### src/rtl/punc_control_pkg.sv
// Shared encodings for the PUnC LC3 control unit: opcodes, FSM states,
// datapath mux selects and the bundled control word.
package punc_control_pkg;

    typedef enum logic [2:0] {
        S_INIT   = 3'd0,
        S_FETCH  = 3'd1,
        S_DECODE = 3'd2,
        S_EXEC   = 3'd3,
        S_EXEC2  = 3'd4,
        S_HALT   = 3'd5
    } state_t;

    localparam logic [3:0] OP_BR   = 4'b0000;
    localparam logic [3:0] OP_ADD  = 4'b0001;
    localparam logic [3:0] OP_LD   = 4'b0010;
    localparam logic [3:0] OP_ST   = 4'b0011;
    localparam logic [3:0] OP_JSR  = 4'b0100;
    localparam logic [3:0] OP_AND  = 4'b0101;
    localparam logic [3:0] OP_LDR  = 4'b0110;
    localparam logic [3:0] OP_STR  = 4'b0111;
    localparam logic [3:0] OP_RTI  = 4'b1000;
    localparam logic [3:0] OP_NOT  = 4'b1001;
    localparam logic [3:0] OP_LDI  = 4'b1010;
    localparam logic [3:0] OP_STI  = 4'b1011;
    localparam logic [3:0] OP_JMP  = 4'b1100;
    localparam logic [3:0] OP_RES  = 4'b1101;
    localparam logic [3:0] OP_LEA  = 4'b1110;
    localparam logic [3:0] OP_TRAP = 4'b1111;

    localparam logic [1:0] PC_SEL_OFF9   = 2'd0;
    localparam logic [1:0] PC_SEL_OFF11  = 2'd1;
    localparam logic [1:0] PC_SEL_REG    = 2'd2;

    localparam logic [1:0] MEM_R_PC      = 2'd0;
    localparam logic [1:0] MEM_R_OFF9    = 2'd1;
    localparam logic [1:0] MEM_R_R0      = 2'd2;
    localparam logic [1:0] MEM_R_BASE6   = 2'd3;

    localparam logic [1:0] MEM_W_OFF9    = 2'd0;
    localparam logic [1:0] MEM_W_PREV    = 2'd1;
    localparam logic [1:0] MEM_W_BASE6   = 2'd2;

    localparam logic [1:0] RF_W_ALU      = 2'd0;
    localparam logic [1:0] RF_W_OFF9     = 2'd1;
    localparam logic [1:0] RF_W_MEM      = 2'd2;
    localparam logic [1:0] RF_W_PC       = 2'd3;

    localparam logic       RF_WA_R7      = 1'b0;
    localparam logic       RF_WA_DR      = 1'b1;
    localparam logic       RF_R0_DR      = 1'b0;
    localparam logic       RF_R0_SR2     = 1'b1;

    localparam logic [1:0] ALU_PASSA     = 2'd0;
    localparam logic [1:0] ALU_ADD       = 2'd1;
    localparam logic [1:0] ALU_AND       = 2'd2;
    localparam logic [1:0] ALU_NOT       = 2'd3;

    typedef struct packed {
        logic       pc_ld;
        logic       pc_clr;
        logic       pc_inc;
        logic [1:0] pc_sel;
        logic       ir_ld;
        logic       ir_clr;
        logic       mem_rd;
        logic       mem_wr;
        logic [1:0] mem_r_addr_sel;
        logic [1:0] mem_w_addr_sel;
        logic [1:0] rf_w_data_sel;
        logic       rf_w_addr_sel;
        logic       rf_w_wr;
        logic       rf_r0_addr_sel;
        logic       rf_r0_rd;
        logic       rf_r1_rd;
        logic       prev_ld;
        logic       nzp_ld;
        logic       nzp_clr;
        logic [1:0] alu_sel;
        logic       alu_first_val_sel;
        logic       halted;
    } ctrl_t;

endpackage

### src/rtl/punc_control_if.sv
// Controller <-> datapath bundle: IR/condition status in, every control line out.
interface punc_control_if;
    logic [15:0] ir;
    logic        nzp_true;
    logic        pc_ld, pc_clr, pc_inc;
    logic [1:0]  pc_sel;
    logic        ir_ld, ir_clr;
    logic        mem_rd, mem_wr;
    logic [1:0]  mem_r_addr_sel, mem_w_addr_sel;
    logic [1:0]  rf_w_data_sel;
    logic        rf_w_addr_sel, rf_w_wr;
    logic        rf_r0_addr_sel, rf_r0_rd, rf_r1_rd;
    logic        prev_ld;
    logic        nzp_ld, nzp_clr;
    logic [1:0]  alu_sel;
    logic        alu_first_val_sel;
    logic        halted;

    modport master (
        input  ir, nzp_true,
        output pc_ld, pc_clr, pc_inc, pc_sel, ir_ld, ir_clr, mem_rd, mem_wr,
               mem_r_addr_sel, mem_w_addr_sel, rf_w_data_sel, rf_w_addr_sel,
               rf_w_wr, rf_r0_addr_sel, rf_r0_rd, rf_r1_rd, prev_ld, nzp_ld,
               nzp_clr, alu_sel, alu_first_val_sel, halted
    );

    modport slave (
        output ir, nzp_true,
        input  pc_ld, pc_clr, pc_inc, pc_sel, ir_ld, ir_clr, mem_rd, mem_wr,
               mem_r_addr_sel, mem_w_addr_sel, rf_w_data_sel, rf_w_addr_sel,
               rf_w_wr, rf_r0_addr_sel, rf_r0_rd, rf_r1_rd, prev_ld, nzp_ld,
               nzp_clr, alu_sel, alu_first_val_sel, halted
    );
endinterface

### src/rtl/punc_control.sv
// Multicycle LC3 control FSM: fetch, decode, execute (plus a second execute
// cycle for the indirect LDI/STI), with a terminal HALT.
module punc_control
    import punc_control_pkg::*;
(
    input  logic           clk,
    input  logic           rst,
    punc_control_if.master bus
);

    state_t     state, next_state, cur;
    ctrl_t      c;
    logic [3:0] op;

    assign op = bus.ir[15:12];
    // Reset shows INIT outputs immediately so the datapath clears act during reset.
    assign cur = rst ? S_INIT : state;

    always_ff @(posedge clk) begin
        if (rst) state <= S_INIT;
        else     state <= next_state;
    end

    always_comb begin
        next_state = state;
        case (state)
            S_INIT:   next_state = S_FETCH;
            S_FETCH:  next_state = S_DECODE;
            S_DECODE: next_state = (op == OP_TRAP) ? S_HALT : S_EXEC;
            S_EXEC:   next_state = (op == OP_LDI || op == OP_STI) ? S_EXEC2 : S_FETCH;
            S_EXEC2:  next_state = S_FETCH;
            S_HALT:   next_state = S_HALT;
            default:  next_state = S_INIT;
        endcase
    end

    always_comb begin
        c = '0;
        case (cur)
            S_INIT: begin
                c.pc_clr  = 1'b1;
                c.ir_clr  = 1'b1;
                c.nzp_clr = 1'b1;
            end
            S_FETCH: begin
                c.mem_rd         = 1'b1;
                c.mem_r_addr_sel = MEM_R_PC;
                c.ir_ld          = 1'b1;
                c.pc_inc         = 1'b1;
            end
            S_EXEC: begin
                case (op)
                    OP_ADD, OP_AND: begin
                        c.alu_sel           = (op == OP_ADD) ? ALU_ADD : ALU_AND;
                        c.alu_first_val_sel = bus.ir[5];
                        c.rf_r0_addr_sel    = RF_R0_SR2;
                        c.rf_r0_rd          = ~bus.ir[5];
                        c.rf_r1_rd          = 1'b1;
                        c.rf_w_data_sel     = RF_W_ALU;
                        c.rf_w_addr_sel     = RF_WA_DR;
                        c.rf_w_wr           = 1'b1;
                        c.nzp_ld            = 1'b1;
                    end
                    OP_NOT: begin
                        c.alu_sel       = ALU_NOT;
                        c.rf_r1_rd      = 1'b1;
                        c.rf_w_data_sel = RF_W_ALU;
                        c.rf_w_addr_sel = RF_WA_DR;
                        c.rf_w_wr       = 1'b1;
                        c.nzp_ld        = 1'b1;
                    end
                    OP_BR: begin
                        c.pc_ld  = bus.nzp_true;
                        c.pc_sel = PC_SEL_OFF9;
                    end
                    OP_JMP: begin
                        c.pc_ld    = 1'b1;
                        c.pc_sel   = PC_SEL_REG;
                        c.rf_r1_rd = 1'b1;
                    end
                    OP_JSR: begin
                        // R7 write and PC load share an edge, so JSRR R7 uses the old R7.
                        c.rf_w_data_sel = RF_W_PC;
                        c.rf_w_addr_sel = RF_WA_R7;
                        c.rf_w_wr       = 1'b1;
                        c.pc_ld         = 1'b1;
                        c.pc_sel        = bus.ir[11] ? PC_SEL_OFF11 : PC_SEL_REG;
                        c.rf_r1_rd      = ~bus.ir[11];
                    end
                    OP_LD, OP_LDR: begin
                        c.mem_rd         = 1'b1;
                        c.mem_r_addr_sel = (op == OP_LD) ? MEM_R_OFF9 : MEM_R_BASE6;
                        c.rf_r1_rd       = (op == OP_LDR);
                        c.rf_w_data_sel  = RF_W_MEM;
                        c.rf_w_addr_sel  = RF_WA_DR;
                        c.rf_w_wr        = 1'b1;
                        c.nzp_ld         = 1'b1;
                    end
                    OP_LEA: begin
                        c.rf_w_data_sel = RF_W_OFF9;
                        c.rf_w_addr_sel = RF_WA_DR;
                        c.rf_w_wr       = 1'b1;
                        c.nzp_ld        = 1'b1;
                    end
                    OP_ST, OP_STR: begin
                        c.mem_wr         = 1'b1;
                        c.mem_w_addr_sel = (op == OP_ST) ? MEM_W_OFF9 : MEM_W_BASE6;
                        c.rf_r0_addr_sel = RF_R0_DR;
                        c.rf_r0_rd       = 1'b1;
                        c.rf_r1_rd       = (op == OP_STR);
                    end
                    OP_LDI: begin
                        // Park the pointer in DR; EXEC2 reads through it on the R0 port.
                        c.mem_rd         = 1'b1;
                        c.mem_r_addr_sel = MEM_R_OFF9;
                        c.rf_w_data_sel  = RF_W_MEM;
                        c.rf_w_addr_sel  = RF_WA_DR;
                        c.rf_w_wr        = 1'b1;
                    end
                    OP_STI: begin
                        c.mem_rd         = 1'b1;
                        c.mem_r_addr_sel = MEM_R_OFF9;
                        c.prev_ld        = 1'b1;
                    end
                    default: ;
                endcase
            end
            S_EXEC2: begin
                if (op == OP_LDI) begin
                    c.mem_rd         = 1'b1;
                    c.mem_r_addr_sel = MEM_R_R0;
                    c.rf_r0_addr_sel = RF_R0_DR;
                    c.rf_r0_rd       = 1'b1;
                    c.rf_w_data_sel  = RF_W_MEM;
                    c.rf_w_addr_sel  = RF_WA_DR;
                    c.rf_w_wr        = 1'b1;
                    c.nzp_ld         = 1'b1;
                end else if (op == OP_STI) begin
                    c.mem_wr         = 1'b1;
                    c.mem_w_addr_sel = MEM_W_PREV;
                    c.rf_r0_addr_sel = RF_R0_DR;
                    c.rf_r0_rd       = 1'b1;
                end
            end
            S_HALT:  c.halted = 1'b1;
            default: ;
        endcase
    end

    assign bus.pc_ld             = c.pc_ld;
    assign bus.pc_clr            = c.pc_clr;
    assign bus.pc_inc            = c.pc_inc;
    assign bus.pc_sel            = c.pc_sel;
    assign bus.ir_ld             = c.ir_ld;
    assign bus.ir_clr            = c.ir_clr;
    assign bus.mem_rd            = c.mem_rd;
    assign bus.mem_wr            = c.mem_wr;
    assign bus.mem_r_addr_sel    = c.mem_r_addr_sel;
    assign bus.mem_w_addr_sel    = c.mem_w_addr_sel;
    assign bus.rf_w_data_sel     = c.rf_w_data_sel;
    assign bus.rf_w_addr_sel     = c.rf_w_addr_sel;
    assign bus.rf_w_wr           = c.rf_w_wr;
    assign bus.rf_r0_addr_sel    = c.rf_r0_addr_sel;
    assign bus.rf_r0_rd          = c.rf_r0_rd;
    assign bus.rf_r1_rd          = c.rf_r1_rd;
    assign bus.prev_ld           = c.prev_ld;
    assign bus.nzp_ld            = c.nzp_ld;
    assign bus.nzp_clr           = c.nzp_clr;
    assign bus.alu_sel           = c.alu_sel;
    assign bus.alu_first_val_sel = c.alu_first_val_sel;
    assign bus.halted            = c.halted;

    // Operand/offset fields of IR are consumed by the datapath, not here.
    logic unused_ir;
    assign unused_ir = &{1'b0, bus.ir[10:6], bus.ir[4:0]};

endmodule

### src/flat_wrapper.sv
// flat-port wrapper written by rule: the top's interface ports become plain ports
module punc_control_flat import punc_control_pkg::*;
  (clk, rst, bus_ir, bus_nzp_true, bus_pc_ld, bus_pc_clr, bus_pc_inc, bus_pc_sel, bus_ir_ld, bus_ir_clr, bus_mem_rd, bus_mem_wr, bus_mem_r_addr_sel, bus_mem_w_addr_sel, bus_rf_w_data_sel, bus_rf_w_addr_sel, bus_rf_w_wr, bus_rf_r0_addr_sel, bus_rf_r0_rd, bus_rf_r1_rd, bus_prev_ld, bus_nzp_ld, bus_nzp_clr, bus_alu_sel, bus_alu_first_val_sel, bus_halted);
  punc_control_if bus_i ();
  input  logic clk;
  input  logic rst;
  input wire logic [$bits(bus_i.ir)-1:0] bus_ir;
  input wire logic [$bits(bus_i.nzp_true)-1:0] bus_nzp_true;
  output wire logic [$bits(bus_i.pc_ld)-1:0] bus_pc_ld;
  output wire logic [$bits(bus_i.pc_clr)-1:0] bus_pc_clr;
  output wire logic [$bits(bus_i.pc_inc)-1:0] bus_pc_inc;
  output wire logic [$bits(bus_i.pc_sel)-1:0] bus_pc_sel;
  output wire logic [$bits(bus_i.ir_ld)-1:0] bus_ir_ld;
  output wire logic [$bits(bus_i.ir_clr)-1:0] bus_ir_clr;
  output wire logic [$bits(bus_i.mem_rd)-1:0] bus_mem_rd;
  output wire logic [$bits(bus_i.mem_wr)-1:0] bus_mem_wr;
  output wire logic [$bits(bus_i.mem_r_addr_sel)-1:0] bus_mem_r_addr_sel;
  output wire logic [$bits(bus_i.mem_w_addr_sel)-1:0] bus_mem_w_addr_sel;
  output wire logic [$bits(bus_i.rf_w_data_sel)-1:0] bus_rf_w_data_sel;
  output wire logic [$bits(bus_i.rf_w_addr_sel)-1:0] bus_rf_w_addr_sel;
  output wire logic [$bits(bus_i.rf_w_wr)-1:0] bus_rf_w_wr;
  output wire logic [$bits(bus_i.rf_r0_addr_sel)-1:0] bus_rf_r0_addr_sel;
  output wire logic [$bits(bus_i.rf_r0_rd)-1:0] bus_rf_r0_rd;
  output wire logic [$bits(bus_i.rf_r1_rd)-1:0] bus_rf_r1_rd;
  output wire logic [$bits(bus_i.prev_ld)-1:0] bus_prev_ld;
  output wire logic [$bits(bus_i.nzp_ld)-1:0] bus_nzp_ld;
  output wire logic [$bits(bus_i.nzp_clr)-1:0] bus_nzp_clr;
  output wire logic [$bits(bus_i.alu_sel)-1:0] bus_alu_sel;
  output wire logic [$bits(bus_i.alu_first_val_sel)-1:0] bus_alu_first_val_sel;
  output wire logic [$bits(bus_i.halted)-1:0] bus_halted;
  assign bus_i.ir = bus_ir;
  assign bus_i.nzp_true = bus_nzp_true;
  assign bus_pc_ld = bus_i.pc_ld;
  assign bus_pc_clr = bus_i.pc_clr;
  assign bus_pc_inc = bus_i.pc_inc;
  assign bus_pc_sel = bus_i.pc_sel;
  assign bus_ir_ld = bus_i.ir_ld;
  assign bus_ir_clr = bus_i.ir_clr;
  assign bus_mem_rd = bus_i.mem_rd;
  assign bus_mem_wr = bus_i.mem_wr;
  assign bus_mem_r_addr_sel = bus_i.mem_r_addr_sel;
  assign bus_mem_w_addr_sel = bus_i.mem_w_addr_sel;
  assign bus_rf_w_data_sel = bus_i.rf_w_data_sel;
  assign bus_rf_w_addr_sel = bus_i.rf_w_addr_sel;
  assign bus_rf_w_wr = bus_i.rf_w_wr;
  assign bus_rf_r0_addr_sel = bus_i.rf_r0_addr_sel;
  assign bus_rf_r0_rd = bus_i.rf_r0_rd;
  assign bus_rf_r1_rd = bus_i.rf_r1_rd;
  assign bus_prev_ld = bus_i.prev_ld;
  assign bus_nzp_ld = bus_i.nzp_ld;
  assign bus_nzp_clr = bus_i.nzp_clr;
  assign bus_alu_sel = bus_i.alu_sel;
  assign bus_alu_first_val_sel = bus_i.alu_first_val_sel;
  assign bus_halted = bus_i.halted;
  punc_control u_core (.clk(clk), .rst(rst), .bus(bus_i));
endmodule
### config.mk
export PLATFORM = ihp-sg13g2
export DESIGN_NAME = punc_control_flat
export DESIGN_NICKNAME = d
export VERILOG_FILES = /design/src/rtl/punc_control_pkg.sv /design/src/rtl/punc_control_if.sv /design/src/rtl/punc_control.sv /design/src/flat_wrapper.sv
export SDC_FILE = /design/constraint.sdc
export NUM_CORES = 1
export LEC_CHECK = 0
export BUFFER_PORTS_ARGS = -buffer_cell sg13g2_buf_2
export CELL_PAD_IN_SITES_DETAIL_PLACEMENT = 0
export CELL_PAD_IN_SITES_GLOBAL_PLACEMENT = 1
export CORE_MARGIN = 22
export CORE_UTILIZATION = 27
export CTS_CLUSTER_DIAMETER = 120
export DETAILED_ROUTE_END_ITERATION = 10
export PLACE_DENSITY_LB_ADDON = 0.1
export SYNTH_ARGS = -nofsm -noshare
export SYNTH_HDL_FRONTEND = slang
export SYNTH_SLANG_ARGS = --single-unit
### constraint.sdc
create_clock -name clk -period 0.8 [get_ports clk]
set_input_delay 0.04 -clock clk [delete_from_list [all_inputs] [get_ports clk]]
set_output_delay 0.04 -clock clk [all_outputs]
set_load 0.005 [all_outputs]
Word level (Yosys, flattened, before mapping)
Cells that the tools add are included.
{ "op_classes": {"addsub": 0, "multipliers": 0, "n_div": 0, "magnitude_cmp": 0, "eq_ne": 22, "n_shift": 0, "muxes": 40, "bitwise_logic": 2, "reduce_logical": 15} }
{ "ops": {"columns": ["operator", "count"], "rows": [
  ["$eq A4 B4 Y1 const B", 6],
  ["$mux W2", 10],
  ["$pmux W2 S2", 5],
  ["$eq A4 B3 Y1 const B", 4],
  ["$pmux W4 S4", 1],
  ["$pmux W8 S2", 1],
  ["$pmux W3 S5", 1],
  ["$eq A3 B3 Y1 const B", 4],
  ["$mux W1", 12],
  ["$mux W3", 4],
  ["$reduce_or A2 Y1", 6],
  ["$eq A3 B2 Y1 const B", 3],
  ["$eq A4 B2 Y1 const B", 2],
  ["$reduce_or A4 Y1", 2],
  ["$eq A3 B1 Y1 const B", 2],
  ["$logic_not A3 Y1", 2],
  ["$pmux W1 S2", 3],
  ["$reduce_or A3 Y1", 2],
  ["$reduce_or A6 Y1", 1],
  ["$eq A4 B1 Y1 const B", 1],
  ["$logic_not A4 Y1", 1],
  ["$mux W4", 1],
  ["$pmux W1 S4", 1],
  ["$pmux W1 S3", 1],
  ["other kinds (2)", 3]
]} }
{ "totals": {"register_bits": 3, "latchBits": 0, "mem_bits_rw": 0, "rom_bits": 0, "input_bits": 19, "output_inout_bits": 27, "elab_cells": 80, "memories": 0} }

Logic depth before layout (Yosys ltp)
Gate-level depths: netlist (run 1).
{ "logic_depth": {"ltp_word": 4, "ltp_mapped": 5, "depth_no_buf": 4} }

Worst setup path before layout (run 1)
OpenSTA, ideal clock, no wires.
{ "synth_path": {"kind": "flip-flop to output port", "from": "register u_core.state[2]", "to": "output bus_mem_wr", "arrival_time_ps": 770, "required_time_ps": 760, "slack_ps": -10, "stages_incl_launch_ff": 6, "n_path_buf": 1, "path_cell_list": "dfrbpq_1 > nand2b_2 > or2_2 > buf_8 > o21ai_1 > nor2b_1"} }
{ "synth_via": {"elab_chain_cells": 3, "elab_cells_between_ends": 4, "cone_classes": "eq/ne: 2; mux: 2"} }
{ "synth_lines": {"columns": ["item", "line", "text"], "rows": [
  ["start: declaration", "punc_control.sv:11", "state_t state, next_state, cur;"],
  ["start signal: assignment", "punc_control.sv:21", "else state <= next_state;"],
  ["$mux W3 *", "punc_control.sv:17", "assign cur = rst ? S_INIT : state;"],
  ["$eq A3 B3 Y1 or $eq A3 B2 Y1 (tied branches)", "punc_control.sv:39", "case (cur)"],
  ["$pmux W1 S2 *", "punc_control.sv:39", null],
  ["end: declaration", "flat_wrapper.sv:16", "output wire logic [$bits(bus_i.mem_wr)-1:0] bus_mem_wr;"]
]} }
Mark *: on every way between the ends. The rest lies on a longest branch, timed or not.

Worst setup path after layout (run 1)
{ "layout_path": {"from": "register u_core.state[2]", "to": "output bus_alu_first_val_sel"} }
{ "layout_via": {"elab_chain_cells": 3} }
{ "layout_lines": {"columns": ["item", "line", "text"], "rows": [
  ["$mux W3", "punc_control.sv:17", null],
  ["$eq A3 B2 Y1", "punc_control.sv:39", null],
  ["$mux W3", "punc_control.sv:39", null],
  ["end: declaration", "flat_wrapper.sv:29", "output wire logic [$bits(bus_i.alu_first_val_sel)-1:0] bus_alu_first_val_sel;"]
]} }
No other way between the ends.

==> flow_summary.toml, run 1 <==
[run_status]
status = "complete, but fails checks"
violations = "negative setup slack"

[pwr]
switching_power_uw = 173
p_seq_share_pct = 38.9
power.clock.fraction_pct = 21.7
swShare_pct = 29.8
power.share.combinational_pct = 39.4
powerDensity_mw_per_mm2 = 333
max-vdd-ir-drop_mv = 1.90
p_leak_nw = 134
internal-power_uw = 407

[clock_tree]
htree_levels = 1
hold_buffers = 0
clockBufferDepth = 2
clock_latency_ns = 0.14
root_buffer = "buf_2"
cts_tree = "built"
numCtsBuffers = 3
clk_pin_slew_ns = 0.03
clock_sinks = 3

[logic_synthesis]
synth_seq_cells = 3
avgSynthCellArea_um2 = 11.5
synth_top_area_share_pct = 13.5
yosysSeqAreaShare_pct = 13.5
ys_top_cells_by_area = "dfrbpq_1 13%, o21ai_1 7.5%, buf_8 6.5%"
ys_types = 33
synth_area_mm2 = 0.00109
ys.warnings.count = 1
postSynthCellCount = 95
synth_largest_area_cell = "dfrbpq_1"

[layout]
final_common_cell = "buf_2"
largest_reg_flops = 3
area.growth.synth_to_final_pct = 59.5
diodes = 0
drive_gt1_share_pct = 43.1
stdcell_area_mm2 = 0.00174
final_core_util_pct = 45.5
top_register = "u_core.state"
final_cell_mix = "46 x buf_2, 29 x buf_1, 9 x o21ai_1, 7 x nand2_1"
stdcell_count = 167
reg_top3 = "u_core.state (3)"
final_nets = 187

[timing]
post-route-min-period_ns = 1.04
final_max_slew_viol_count = 0
rsz0062_at_grt = "true"
whs_ns = 0.234
fin_ws_ns = -0.238
finalCritPeriodShare_pct = 130
setup_violations = 24
clock.fmax_mhz = 963
drv_fanout = 0
tns_ns = -3.62
finClkSkew_ns = 0.00286
tightest_slew_ns = 0.189
hold_viol_final = 0
max_slew_margin_pct = 92.5

[job]
cap_violations = 0

[critical_path]
end_kind = "primary output"
slowest_delay_ns = 0.18
critical_path_buf_inv_count = 3
cp_num_cells = 6
cpMaxStageDelayCell = "dfrbpq_2"
rr_worst_depth = 5
regToRegSetupSlack_ns = 0.04
cp_max_fo = 7
r2r_end = "u_core.state[1]"
cpLargestDelayFamily = "simple AND/OR/NAND/NOR gates"
worst-setup-path-type = "flop to primary output"
required_ns = 0.76
worstPathArrival_ns = 1.00
cp_common_cell = "buf_2"
worstReg2RegStart = "u_core.state[1]"
start_kind = "flop"
path_cells = "nand2b_2 -> or2_2 -> buf_2 -> buf_2 -> nor4_2 -> buf_2"

[route]
ant_nets = 0
wl_per_cell_um = 21.9
drt-total-wl_um = 3660
vias = 856
drcViolationCount = 0
drt_pass1_iterations = 4
vias_per_cell = 5.13
drt-initial-drc-count = 30

[floorplanning]
dieArea_mm2 = 0.0116
num_rows = 16
die_x_um = 108
die_h_um = 108
core_mm2 = 0.00383
io_pins = 46
tap_cells = 0
start_util_pct = 28.5

[global_routing]
grt_use_total_pct = 4.33
grt_pass1_wl_um = 5430
grt_overflow = 0
grt_antenna_before_repair = 0
grt_pass1_vias = 883
grt_max_degree = 9

[placement]
gp_congestion = 0.521
dpl_cell_area_mm2 = 0.00156
dp.final_hpwl_um = 2910
dp.cells = 156
portBuffers = 35

[hold_path]
hp-class = "input port to flop"
worstHoldPathCells = 4
min_from = "rst"
hold_path_end = "u_core.state[0]"
-- cell usage after synthesis, drive strengths merged --
cell type and count:
nor3 7, nand4 3, and3 3, dfrbpq 3
mux2 1, buf 9, or2 2, nor2b 7
a221oi 1, and2 3, inv 4, a21o 3
nor2 8, nor4 4, nand2b 8, or3 2
nand2 8, o21ai 9, and4 2, nand3 1
tiehi 1, xor2 1, a21oi 5
-- layer usage --
layer   vias up  GRT usage [%]  wire length (um)
Metal5        -              0                 0
Metal4        0              0                12
Metal3        4           7.34              1690
Metal2      383           10.3              1950
Metal1      469              -                 -
-- cell type report --
cell class,instances,area [um^2]
fillers,273,2090
flip-flops and latches,3,152
repair buffers,75,653
multi-input cells,78,858
clock buffers,3,27.2
clock inverters,1,5.44
tie cells,3,21.8
inverters,4,23.6
-- power groups by stage --
stage	clock (mW)	combinational [mW]	sequential [mW]
2_1_floorplan	0	0.119	0.228
3_3_place_gp	0	0.200	0.224
3_5_place_dp	0	0.200	0.224
4_1_cts	0.128	0.217	0.225
5_1_grt	0.143	0.252	0.227
6_report	0.126	0.228	0.226
-- metrics by stage --
step	power, mW	setup slack (ns)
floorplan	0.346	0.0142
finish	0.580	-0.238
global route	0.622	-0.309
CTS	0.569	-0.246
detailed placement	0.424	-0.112
global placement	0.424	-0.114
-- timing repair --
item,4_1_cts,5_1_grt
resized for setup,12,12
setup endpoints to repair,24,29
hold endpoints to repair,0,0
setup buffers,2,7
pin swaps,8,9
-- worst min-delay path, stage by stage --
cell      delay (ns)
buf_2           0.06
buf_1           0.08
buf_1           0.11
a221oi_1        0.05
-- worst max path at each step --
stage | start | end
global placement | u_core.state[2] | bus_rf_w_data_sel[0]
CTS | u_core.state[2] | bus_mem_wr
floorplan | u_core.state[1] | bus_mem_wr
detailed placement | u_core.state[2] | bus_rf_w_data_sel[0]
finish | u_core.state[2] | bus_alu_first_val_sel
global route | u_core.state[2] | bus_alu_first_val_sel
-- logic make-up (layout without fill, tap and decap cells) --
family          after synthesis  count (layout)  synth area share, %
flops                         3               3                 13.5
simple gates                 58              58                 52.3
compound gates               18              18                 16.4
buf+inv                      13              83                 14.1
xor+xnor                      1               1                 1.33
mux                           1               1                 1.66
other cells                   1               3                0.664
Note: power is estimated with default switching activity, not from simulation.
==> inputs of run 2 (changes only) <==
--- a/config.mk
+++ b/config.mk
@@ -13,6 +13,8 @@
 export CTS_CLUSTER_DIAMETER = 120
 export DETAILED_ROUTE_END_ITERATION = 10
 export PLACE_DENSITY_LB_ADDON = 0.1
+export SETUP_SLACK_MARGIN = 0.02
+export SKIP_CTS_REPAIR_TIMING = 1
 export SYNTH_ARGS = -nofsm -noshare
 export SYNTH_HDL_FRONTEND = slang
 export SYNTH_SLANG_ARGS = --single-unit
==> run 2 against run 1 <==
Effect of this change: the flow still finishes with violations (negative setup slack); cell area rose by 5.1%; combinational power increased by 14%; clock skew is 0.0026 ns lower; critical path depth is the same; first-iteration DRC count increased by 17%; sequential power is essentially flat; critical path type unchanged; highest routed layer unchanged.
==> flow_summary.toml, run 2 (synthesized netlist as in run 1, its figures left out) <==
[timing]
fin_ws_ns = -0.240
setup_violations = 21
finClkSkew_ns = 0.000224
rsz0062_at_grt = "true"
max_slew_margin_pct = 93.5
tightest_slew_ns = 0.162
post-route-min-period_ns = 1.04
final_max_slew_viol_count = 0
clock.fmax_mhz = 961
drv_fanout = 0
hold_viol_final = 0
finalCritPeriodShare_pct = 130

[critical_path]
end_kind = "primary output"
worstReg2RegStart = "u_core.state[2]"
r2r_end = "u_core.state[2]"
worst-setup-path-type = "flop to primary output"
required_ns = 0.76
cp_max_fo = 7
rr_worst_depth = 6
start_kind = "flop"
regToRegSetupSlack_ns = 0.03
worstPathArrival_ns = 1.00

[hold_path]
hp-class = "input port to flop"
worstHoldPathCells = 3
hold_path_end = "u_core.state[1]"
min_from = "rst"

[route]
drt_pass1_iterations = 4
metal4WireLength_um = 52
vias = 874
drcViolationCount = 0
drt-total-wl_um = 3730
ant_nets = 0
wl_metal2_um = 2040
vias_per_cell = 5.20
wl_metal3_um = 1640
drt-initial-drc-count = 35
wl_per_cell_um = 22.2

[clock_tree]
cts_tree = "built"
clock_latency_ns = 0.13
numCtsBuffers = 3
clock_sinks = 3
clockBufferDepth = 2
htree_levels = 1
root_buffer = "buf_2"
clk_pin_slew_ns = 0.03

[placement]
dpl_cell_area_mm2 = 0.00160
portBuffers = 35
dp.final_hpwl_um = 3070
gp_congestion = 0.497

[floorplanning]
io_pins = 46
tap_cells = 0
dieArea_mm2 = 0.0116
die_x_um = 108
num_rows = 16
core_mm2 = 0.00383
start_util_pct = 28.5
die_h_um = 108

[global_routing]
grt_overflow = 0
grt_pass1_wl_um = 5420
grt_max_degree = 9
grt_antenna_before_repair = 0
grt_use_total_pct = 4.34
grt_pass1_vias = 919

[pwr]
powerDensity_mw_per_mm2 = 333
max-vdd-ir-drop_mv = 3.35
power_uw = 610
p_leak_nw = 134

[job]
cap_violations = 0

[layout]
final_common_cell = "buf_2"
drive_gt1_share_pct = 46.4
final_nets = 188
final_cell_mix = "46 x buf_2, 26 x buf_1, 9 x o21ai_1, 7 x nand2_1"
largest_reg_flops = 3
area.growth.synth_to_final_pct = 67.6
top_register = "u_core.state"
reg_top3 = "u_core.state (3)"
stdcell_area_mm2 = 0.00183
nFillCells = 256
diodes = 0
final_core_util_pct = 47.8

[run_status]
violations = "negative setup slack"
status = "complete, but fails checks"
-- run 2: changes by cell type in the layout (fill, tap and decap cells not counted), sizes merged --
cell	change
buf	+1
-- run 2: worst max-delay path by stage --
stage | start | endpoint | slack (ns) | cells past startpoint
finish | u_core.state[2] | bus_pc_sel[1] | -0.24 | 6
global route | u_core.state[2] | bus_pc_sel[1] | -0.30 | 6
CTS | u_core.state[2] | bus_pc_sel[1] | -0.26 | 6
detailed placement | u_core.state[2] | bus_pc_sel[1] | -0.11 | 6
global placement | u_core.state[2] | bus_pc_sel[0] | -0.05 | 6
floorplan | u_core.state[2] | bus_mem_wr | 0.02 | 5
-- run 2: layout make-up --
cell class	instances	area (um^2)	share of cell area, %
clock inverters	1	5.44	0.297
multi-input cells	78	865	47.3
repair buffers	76	735	40.1
inverters	4	23.6	1.29
flip-flops and latches	3	152	8.33
tie cells	3	21.8	1.19
clock buffers	3	27.2	1.49
-- run 2: where the power goes --
part	switching, mW	total (mW)	internal, mW
combinational	0.122	0.260	0.138
clock	0.0462	0.123	0.0767
sequential	0.00773	0.227	0.219
-- run 2: worst max-delay path, cell delays in order (launching register included) --
cell,delay [ns]
dfrbpq_2,0.18
nand2b_2,0.10
or2_2,0.15
buf_8,0.09
nor3_2,0.10
and3_1,0.16
buf_2,0.08
-- run 2: through the flow --
| stage | setup slack, ns | std cells | setup TNS (ns) | hold slack, ns |
|---|---|---|---|---|
| 4_1_cts | -0.260 | 160 | -3.76 | 0.141 |
| 2_1_floorplan | 0.0200 | 97 | 0 | 0.0958 |
| 6_report | -0.240 | 168 | -3.45 | 0.145 |
| 3_5_place_dp | -0.109 | 156 | -0.778 | 0.284 |
| 5_1_grt | -0.304 | 168 | -5.10 | 0.151 |
| 3_3_place_gp | -0.0547 | 156 | -0.380 | 0.280 |
-- run 2: per-layer routing --
layer	vias up	track usage, %	part of all wire [%]
Metal1	470	-	-
Metal2	392	11.0	55
Metal3	12	6.89	44
Metal4	0	0	1.4
Metal5	-	0	0
==> inputs of run 3 (changes only) <==
--- a/config.mk
+++ b/config.mk
@@ -13,7 +13,7 @@
 export CTS_CLUSTER_DIAMETER = 120
 export DETAILED_ROUTE_END_ITERATION = 10
 export PLACE_DENSITY_LB_ADDON = 0.1
-export SETUP_SLACK_MARGIN = 0.02
+export SETUP_SLACK_MARGIN = 0.4
 export SKIP_CTS_REPAIR_TIMING = 1
 export SYNTH_ARGS = -nofsm -noshare
 export SYNTH_HDL_FRONTEND = slang
==> run 3 against run 2 <==
Effect of this change: the run still ends with negative setup slack unresolved; maximum frequency rose by 2.3%; global-route usage fell by 0.19 points; cell count fell by 1.8%; die area did not move; sequential share of layout area rose by 0.31 points; non-clock buffer count fell by 3; clock power barely moved; critical path type unchanged; largest cell class unchanged.
==> flow_summary.toml, run 3 (synthesized netlist as in run 1, its figures left out) <==
[floorplanning]
die_h_um = 108
tap_cells = 0
start_util_pct = 28.5
io_pins = 46
core_mm2 = 0.00383
num_rows = 16
die_x_um = 108
dieArea_mm2 = 0.0116

[placement]
dp.cells = 155
gp_congestion = 0.504
dp.final_hpwl_um = 2890
portBuffers = 35
dpl_cell_area_mm2 = 0.00158
place_ws_ns = -0.0846

[layout]
top_register = "u_core.state"
reg_top3 = "u_core.state (3)"
diodes = 0
final_cell_mix = "44 x buf_2, 25 x buf_1, 9 x o21ai_1, 8 x nand2_1"
final_common_cell = "buf_2"
final_nets = 185
stdcell_area_mm2 = 0.00177
stdcell_count = 165
area.growth.synth_to_final_pct = 61.6
largest_reg_flops = 3
drive_gt1_share_pct = 44.2

[run_status]
violations = "negative setup slack"
status = "complete, but fails checks"

[timing]
rsz0062_at_grt = "true"
finClkSkew_ns = 0.000105
fin_ws_ns = -0.217
tns_ns = -3.67
clock.fmax_mhz = 983
max_slew_margin_pct = 93.6
hold_viol_final = 0
tightest_slew_ns = 0.160
final_max_slew_viol_count = 0
post-route-min-period_ns = 1.02
finalCritPeriodShare_pct = 127
setup_violations = 24
drv_fanout = 0

[critical_path]
required_ns = 0.76
start_kind = "flop"
worstPathArrival_ns = 0.98
end_kind = "primary output"
cp_common_cell = "buf_1"
cpMaxStageDelayCell = "dfrbpq_2"
worst-setup-path-type = "flop to primary output"
path_cells = "nand2b_2 -> or2_2 -> buf_1 -> buf_8 -> buf_1 -> nor2_1 -> buf_2"
slowest_delay_ns = 0.18
cp_max_fo = 4

[pwr]
max-vdd-ir-drop_mv = 3.43
power_uw = 578
p_leak_nw = 135
powerDensity_mw_per_mm2 = 328

[clock_tree]
clockBufferDepth = 2
clock_latency_ns = 0.13
clock_sinks = 3
clk_pin_slew_ns = 0.03
htree_levels = 1
cts_tree = "built"
root_buffer = "buf_2"
numCtsBuffers = 3

[hold_path]
hp-class = "input port to flop"

[global_routing]
grt_pass1_vias = 904
grt_overflow = 0
grt_pass1_wl_um = 5290
grt_max_degree = 9
grt_antenna_before_repair = 0
grt_use_total_pct = 4.15

[route]
wl_per_cell_um = 21.2
drt_pass1_iterations = 4
vias = 831
ant_nets = 0
drcViolationCount = 0
drt-total-wl_um = 3510
vias_per_cell = 5.04
drt-initial-drc-count = 36

[job]
cap_violations = 0
run 3: changes by cell type in the layout (fill, tap and decap cells not counted), sizes merged:
cell  before  now
buf       79   76
run 3: layer usage:
metal	vias up	track usage (%)	routed length (um)
Metal5	-	0	0
Metal2	363	9.93	1930
Metal3	2	7.02	1570
Metal4	0	0	6
Metal1	466	-	-
run 3: power by group:
part	switching (mW)	internal (mW)
registers	0.00673	0.219
clock network	0.0434	0.0766
logic	0.114	0.118
total	0.164	0.414
run 3: area by class of cell:
cell class / instances / area [um^2]
multi-input cells: 78 / 853
tie cells: 3 / 21.8
inverters: 4 / 23.6
clock inverters: 1 / 5.44
clock buffers: 3 / 27.2
flip-flops and latches: 3 / 152
repair buffers: 73 / 682
fillers: 271 / 2070
run 3: worst paths after layout:
path | from | end | slack, ns | depth (start not counted)
max reg2reg | u_core.state[2] | u_core.state[2] | 0 | 6
min | rst | u_core.state[0] | 0.22 | 4
max | u_core.state[2] | bus_alu_sel[1] | -0.22 | 7
min reg2reg | u_core.state[2] | u_core.state[1] | 0.38 | 2
run 3: worst max-delay path: cells and delay by family, from the launching register on:
family	cells	cell delay, ns
simple gates	3	0.34
flops	1	0.18
buf+inv	4	0.32
run 3: metrics by stage:
stage	hold WS, ns	utilization, %
4_1_cts	0.206	42.0
2_1_floorplan	0.0957	-
5_1_grt	0.231	46.1
3_5_place_dp	0.285	41.1
3_3_place_gp	0.285	41.1
6_report	0.223	46.1
